==> src/rtl/rv_wb_pkg.sv <==
// rtl/rv_wb_pkg.sv - shared types and constants for the RV32I writeback stage
//
// Purpose: result-select encoding, load funct3 codes and default widths.
// Ports: none (package).
package rv_wb_pkg;

  localparam int DATAWIDTH_DEF = 32;
  localparam int WIDTH_DEF     = 5;

  typedef enum logic [1:0] {
    RES_ALU  = 2'b00,
    RES_LOAD = 2'b01,
    RES_PC4  = 2'b10,
    RES_BAD  = 2'b11
  } result_src_e;

  localparam logic [2:0] F3_LB  = 3'b000;
  localparam logic [2:0] F3_LH  = 3'b001;
  localparam logic [2:0] F3_LW  = 3'b010;
  localparam logic [2:0] F3_LBU = 3'b100;
  localparam logic [2:0] F3_LHU = 3'b101;

endpackage

==> src/rtl/writeback_stage_load_extend.sv <==
// rtl/writeback_stage_load_extend.sv - load byte/halfword extraction and extension
//
// Purpose: pick the addressed byte/halfword out of an aligned word and
//          sign- or zero-extend it; flag funct3 codes that are not loads.
// Ports:
//   word       in   raw aligned 32-bit memory word
//   offset     in   byte offset within the word (address[1:0])
//   load_type  in   load funct3
//   data       out  extended load value
//   illegal    out  funct3 is not a legal load encoding
module load_extend
  import rv_wb_pkg::*;
(
  input  logic [31:0] word,
  input  logic [1:0]  offset,
  input  logic [2:0]  load_type,
  output logic [31:0] data,
  output logic        illegal
);

  logic [7:0]  w_byte;
  logic [15:0] w_half;

  always_comb begin
    w_byte = word[8*offset +: 8];
    // Halfword selection ignores offset[0]; misalignment is not trapped here.
    w_half = offset[1] ? word[31:16] : word[15:0];
  end

  always_comb begin
    data    = '0;
    illegal = 1'b0;
    case (load_type)
      F3_LB:   data = {{24{w_byte[7]}}, w_byte};
      F3_LH:   data = {{16{w_half[15]}}, w_half};
      F3_LW:   data = word;
      F3_LBU:  data = {24'b0, w_byte};
      F3_LHU:  data = {16'b0, w_half};
      default: illegal = 1'b1;
    endcase
  end

endmodule

==> src/rtl/writeback_stage.sv <==
// rtl/writeback_stage.sv - MEM/WB pipeline register and register-file writeback
//
// Purpose: capture the retiring instruction from MEM, build the final result
//          and drive the register file write port; export forwarding view,
//          retired-instruction count and sticky decode error.
// Ports:
//   clk, rst_n                      clock, async active-low reset
//   stall_w, flush_w                hold / bubble the MEM/WB register
//   valid_m .. pc_plus4_m           MEM-stage instruction fields
//   AD3, WE3, WD3                   register file write port
//   rd_w, reg_write_w, result_w     hazard/forwarding view of WB
//   instret                         retired-instruction counter
//   err                             sticky illegal-instruction flag
module writeback_stage
  import rv_wb_pkg::*;
#(
  parameter int DATAWIDTH = DATAWIDTH_DEF,
  parameter int WIDTH     = WIDTH_DEF
) (
  input  logic                 clk,
  input  logic                 rst_n,
  input  logic                 stall_w,
  input  logic                 flush_w,
  input  logic                 valid_m,
  input  logic                 reg_write_m,
  input  logic [1:0]           result_src_m,
  input  logic [2:0]           load_type_m,
  input  logic [WIDTH-1:0]     rd_m,
  input  logic [DATAWIDTH-1:0] alu_result_m,
  input  logic [DATAWIDTH-1:0] read_data_m,
  input  logic [DATAWIDTH-1:0] pc_plus4_m,
  output logic [WIDTH-1:0]     AD3,
  output logic                 WE3,
  output logic [DATAWIDTH-1:0] WD3,
  output logic [WIDTH-1:0]     rd_w,
  output logic                 reg_write_w,
  output logic [DATAWIDTH-1:0] result_w,
  output logic [31:0]          instret,
  output logic                 err
);

  logic                 r_valid;
  logic                 r_reg_write;
  result_src_e          r_result_src;
  logic [2:0]           r_load_type;
  logic [WIDTH-1:0]     r_rd;
  logic [DATAWIDTH-1:0] r_alu_result;
  logic [DATAWIDTH-1:0] r_read_data;
  logic [DATAWIDTH-1:0] r_pc_plus4;
  logic [31:0]          r_instret;
  logic                 r_err;

  logic [31:0]          w_load_data;
  logic                 w_load_illegal;
  logic                 w_illegal;
  logic                 w_retire;
  logic [DATAWIDTH-1:0] w_result;
  logic                 w_we;

  always_ff @(posedge clk or negedge rst_n) begin
    if (!rst_n) begin
      r_valid      <= 1'b0;
      r_reg_write  <= 1'b0;
      r_result_src <= RES_ALU;
      r_load_type  <= '0;
      r_rd         <= '0;
      r_alu_result <= '0;
      r_read_data  <= '0;
      r_pc_plus4   <= '0;
    end else if (flush_w) begin
      // Bubble: only valid matters; the rest is left as-is.
      r_valid <= 1'b0;
    end else if (!stall_w) begin
      r_valid      <= valid_m;
      r_reg_write  <= reg_write_m;
      r_result_src <= result_src_e'(result_src_m);
      r_load_type  <= load_type_m;
      r_rd         <= rd_m;
      r_alu_result <= alu_result_m;
      r_read_data  <= read_data_m;
      r_pc_plus4   <= pc_plus4_m;
    end
  end

  load_extend u_load_extend (
    .word      (r_read_data[31:0]),
    .offset    (r_alu_result[1:0]),
    .load_type (r_load_type),
    .data      (w_load_data),
    .illegal   (w_load_illegal)
  );

  always_comb begin
    w_result = '0;
    case (r_result_src)
      RES_ALU:  w_result = r_alu_result;
      RES_LOAD: w_result = DATAWIDTH'(w_load_data);
      RES_PC4:  w_result = r_pc_plus4;
      default:  w_result = '0;
    endcase
  end

  assign w_illegal = (r_result_src == RES_BAD) |
                     ((r_result_src == RES_LOAD) & w_load_illegal);
  assign w_we      = r_valid & r_reg_write & (r_rd != '0) & ~w_illegal;
  // The W instruction leaves the stage whenever the register advances,
  // including when a flush replaces it with a bubble.
  assign w_retire  = r_valid & (~stall_w | flush_w);

  always_ff @(posedge clk or negedge rst_n) begin
    if (!rst_n) begin
      r_instret <= '0;
      r_err     <= 1'b0;
    end else if (w_retire) begin
      r_instret <= r_instret + 32'd1;
      if (w_illegal) r_err <= 1'b1;
    end
  end

  assign AD3         = r_rd;
  assign WE3         = w_we;
  assign WD3         = w_result;
  assign rd_w        = r_rd;
  assign reg_write_w = w_we;
  assign result_w    = w_result;
  assign instret     = r_instret;
  assign err         = r_err;

endmodule

==> config.mk <==
export PLATFORM = asap7
export DESIGN_NAME = writeback_stage
export DESIGN_NICKNAME = d
export VERILOG_FILES = /design/src/rtl/rv_wb_pkg.sv /design/src/rtl/writeback_stage_load_extend.sv /design/src/rtl/writeback_stage.sv
export SDC_FILE = /design/constraint.sdc
export NUM_CORES = 1
export LEC_CHECK = 0
export CAP_MARGIN = 15
export CORE_MARGIN = 1.2
export CORE_UTILIZATION = 40
export CORNER = BC
export CTS_CLUSTER_DIAMETER = 8
export DETAILED_ROUTE_END_ITERATION = 12
export DONT_BUFFER_PORTS = 1
export GPL_ROUTABILITY_DRIVEN = 1
export HOLD_SLACK_MARGIN = 8.0
export PLACE_DENSITY = 0.63
export SLEW_MARGIN = 0
export SYNTH_ARGS = -nofsm -noshare
export SYNTH_HDL_FRONTEND = slang
export SYNTH_HIERARCHICAL = 1
export SYNTH_MINIMUM_KEEP_SIZE = 0
export SYNTH_SLANG_ARGS = --single-unit
==> constraint.sdc <==
# times in ps, capacitances in fF
create_clock -name clk -period 310 [get_ports clk]
set_input_delay 62 -clock clk [delete_from_list [all_inputs] [get_ports clk]]
set_output_delay 62 -clock clk [all_outputs]
set_load 3 [all_outputs]
==> run_results.csv <==
group,metric,value,unit
run_status,outcome,"complete, but fails checks",
run_status,violations,"setup timing",
sta,final.period_utilization,113,%
placement,dpl_worst_slack,15.4,ps
placement,gp_congestion,0.582,
sta,finClkSkew,5.83,ps
die,coreArea,285,sq um
yosys,synth_ff_type,"DFFASRHQNx1",
clock_tree,htreeDepth,4,
sta,hold_viol_final,0,
routing,dr.pass1.iters,4,
global_route,grt_usage,8.94,%
die,io_pins,221,
yosys,synth_common_cells,"DFFASRHQNx1, AO21x1, INVx1, NOR2x1, BUFx2",
yosys,synth-seq-area-share,45.8,%
yosys,yosys_warnings,33,
clock_tree,clk_pin_slew_worst_paths,17,ps
clock_tree,clock_latency,65,ps
yosys,yosys-top-cells-area,"DFFASRHQNx1, AO21x1, NOR2x1",
layout,layout-drive-gt1-share,31.1,%
routing,antenna_left,0,
placement,dp_hpwl,2000,um
clock_tree,cts-buffers-inserted,17,
clock_tree,cts_root_buf,"BUFx4",
layout,nNetsFinal,1223,
setup_path,crit_path_max_fanout,6,
sta,setup_viol,66,
clock_tree,cts_tree,"built",
setup_path,path_class,"flop to output pin",
yosys,synth_area_leader_cell,"DFFASRHQNx1",
yosys,syn_area_per_cell,0.137,sq um
power,p_leak,65.0,nW
layout,num_antenna_cells,0,
sta,finalSetupTns,-2213,ps
routing,wl_m4,303,um
power,powerDensity,15400,nW/um^2
yosys,yosysTopAreaCellShare,45.8,%
die,die_area,379,sq um
setup_path,crit_path_end_kind,"output pin",
global_route,gr-total-overflow,0,
die,rows,62,
global_route,grt_max_degree,142,
routing,wl_m2,1120,um
die,start_util,40.9,%
global_route,grt_first_pass_wirelength,4310,um
die,die_h,19.5,um
layout,fillers,1509,
yosys,synth-async-reset-ratio,100,%
setup_path,start_kind,"flop",
sta,maxSlewViolCount,0,
routing,viasPerCell,6.98,
clock_tree,clock_sinks,141,
sta,max_freq,2.86,GHz
setup_path,crit_arrival,287,ps
yosys,post-synth-top-count-cell,"DFFASRHQNx1",
yosys,synth_cell_type_count,34,
routing,wl_per_cell,2.29,um
min_path,holdCritPathClass,"input port to asynchronous set/reset pin",
layout,finalInstanceArea,140,sq um
die,die_w,19.5,um
sta,rsz0062_at_grt,"true",
layout,syn2layout_area_growth,20.2,%
sta,fin_ws,-39.2,ps
clock_tree,cts_max_path_buffers,2,
routing,drt_iter0_drc,322,
sta,worst_pin_slew,223,ps
yosys,synth_area,117,sq um
power,ir_worst_vdd,5.70,mV
placement,io_buffer_count,0,
yosys,synthCells,852,
placement,place_area,122,sq um
yosys,synth_seq_cells,141,
run,maxCapViolCount,0,
routing,wirelength,2860,um
global_route,grt_pass1_vias,7794,
setup_path,worstPathRequired,248,ps
routing,wl_m3,1300,um
sta,max_slew_margin,30.2,%
routing,drcViolationCount,0,
sta,post-route-min-period,349,ps
routing,num_vias,8715,
## kinds of logic after synthesis
family / count (synthesis) / share of synthesized area [%]
xor gates and xnor gates: 19 / 2.66
other: 1 / 0.0375
AOI/OAI and AO/OA: 265 / 24.3
DFF: 141 / 45.8
buffers and inverters: 208 / 10.4
and+or+nand+nor: 218 / 16.8
## final cells by class
cell class                 instances  area (sq um)  share of cell area, %
sequential                       141          53.5                   38.1
multi-input combinational        503          51.9                   37.0
timing repair buffer             188          15.0                   10.7
tie                              141          6.17                   4.40
inverter                         119          5.32                   3.80
clock buffer                      20          3.69                   2.63
tap                              124          3.62                   2.58
clock inverter                    12          1.06                  0.759
## cells in the final DEF, fill, tap and decap left out, types with 18 or more instances in the layout
cell and count:
AO21x1 131, INVx1 111, AO22x2 35, DFFASRHQNx1 141
BUFx2 159, TIEHIx1 141, AND2x2 21, NOR2x1 116
NAND2x1 31, OAI21x1 35, AO22x1 18
## layer usage
metal	share of wire, %	GRT usage (%)
M4	11	3.08
M3	45	16.4
M6	0	0
M2	39	21.5
M7	0	0
M5	4.9	3.18
## state kept, by name, indices dropped and copies added, names as in the netlist
signal,count
r_result_src,2
r_reg_write,1
r_pc_plus4,32
r_load_type,3
r_alu_result,32
AD3,5
err,1
r_read_data,32
instret,32
r_valid,1
## final timing paths
path                                  from             end  slack, ps  cells past startpoint
max                        r_alu_result[1]    result_w[30]        -39                      9
min                                  rst_n     instret[29]          6                      1
max reg2reg                     instret[4]     instret[26]         79                      5
min reg2reg                            err             err         37                      1
max in group asynchronous            rst_n  r_read_data[8]        227                      1
min in group clk            read_data_m[9]  r_read_data[9]         11                      2
## timing repair
item | in CTS | in global routing
gates cloned | 5 | 1
pin swaps | 10 | 6
setup buffers | 6 | 1
endpoints found under the setup margin | 66 | 66
hold buffers | 123 | 34
endpoints found under the hold margin | 249 | 34
## metrics by stage
| step | std cells | hold slack, ps | utilization [%] | total power [mW] |
|---|---|---|---|---|
| 2_1_floorplan | 992 | 35.9 | - | 1.38 |
| 3_3_place_gp | 1046 | 36.9 | 42.7 | 1.41 |
| 3_5_place_dp | 1046 | 37.3 | 42.7 | 1.41 |
| 4_1_cts | 1212 | 8.05 | 48.3 | 2.16 |
| 5_1_grt | 1248 | 8.00 | 49.2 | 2.24 |
| 6_report | 1248 | 5.69 | 49.2 | 2.17 |
## power by group
group | internal, mW | switching, mW | total, mW
sequential | 0.677 | 0.0910 | 0.768
clock | 0.351 | 0.301 | 0.652
combinational | 0.324 | 0.421 | 0.746
## worst max-delay path, cell delays in order (launching register included)
cell,delay (ps)
DFFASRHQNx1,47
INVx2,12
AND2x2,16
AO21x1,20
AO22x2,30
BUFx3,20
OA211x2,23
NAND2x1,10
OAI21x1,11
AO22x2,29
(Power assumes the default switching activity.)
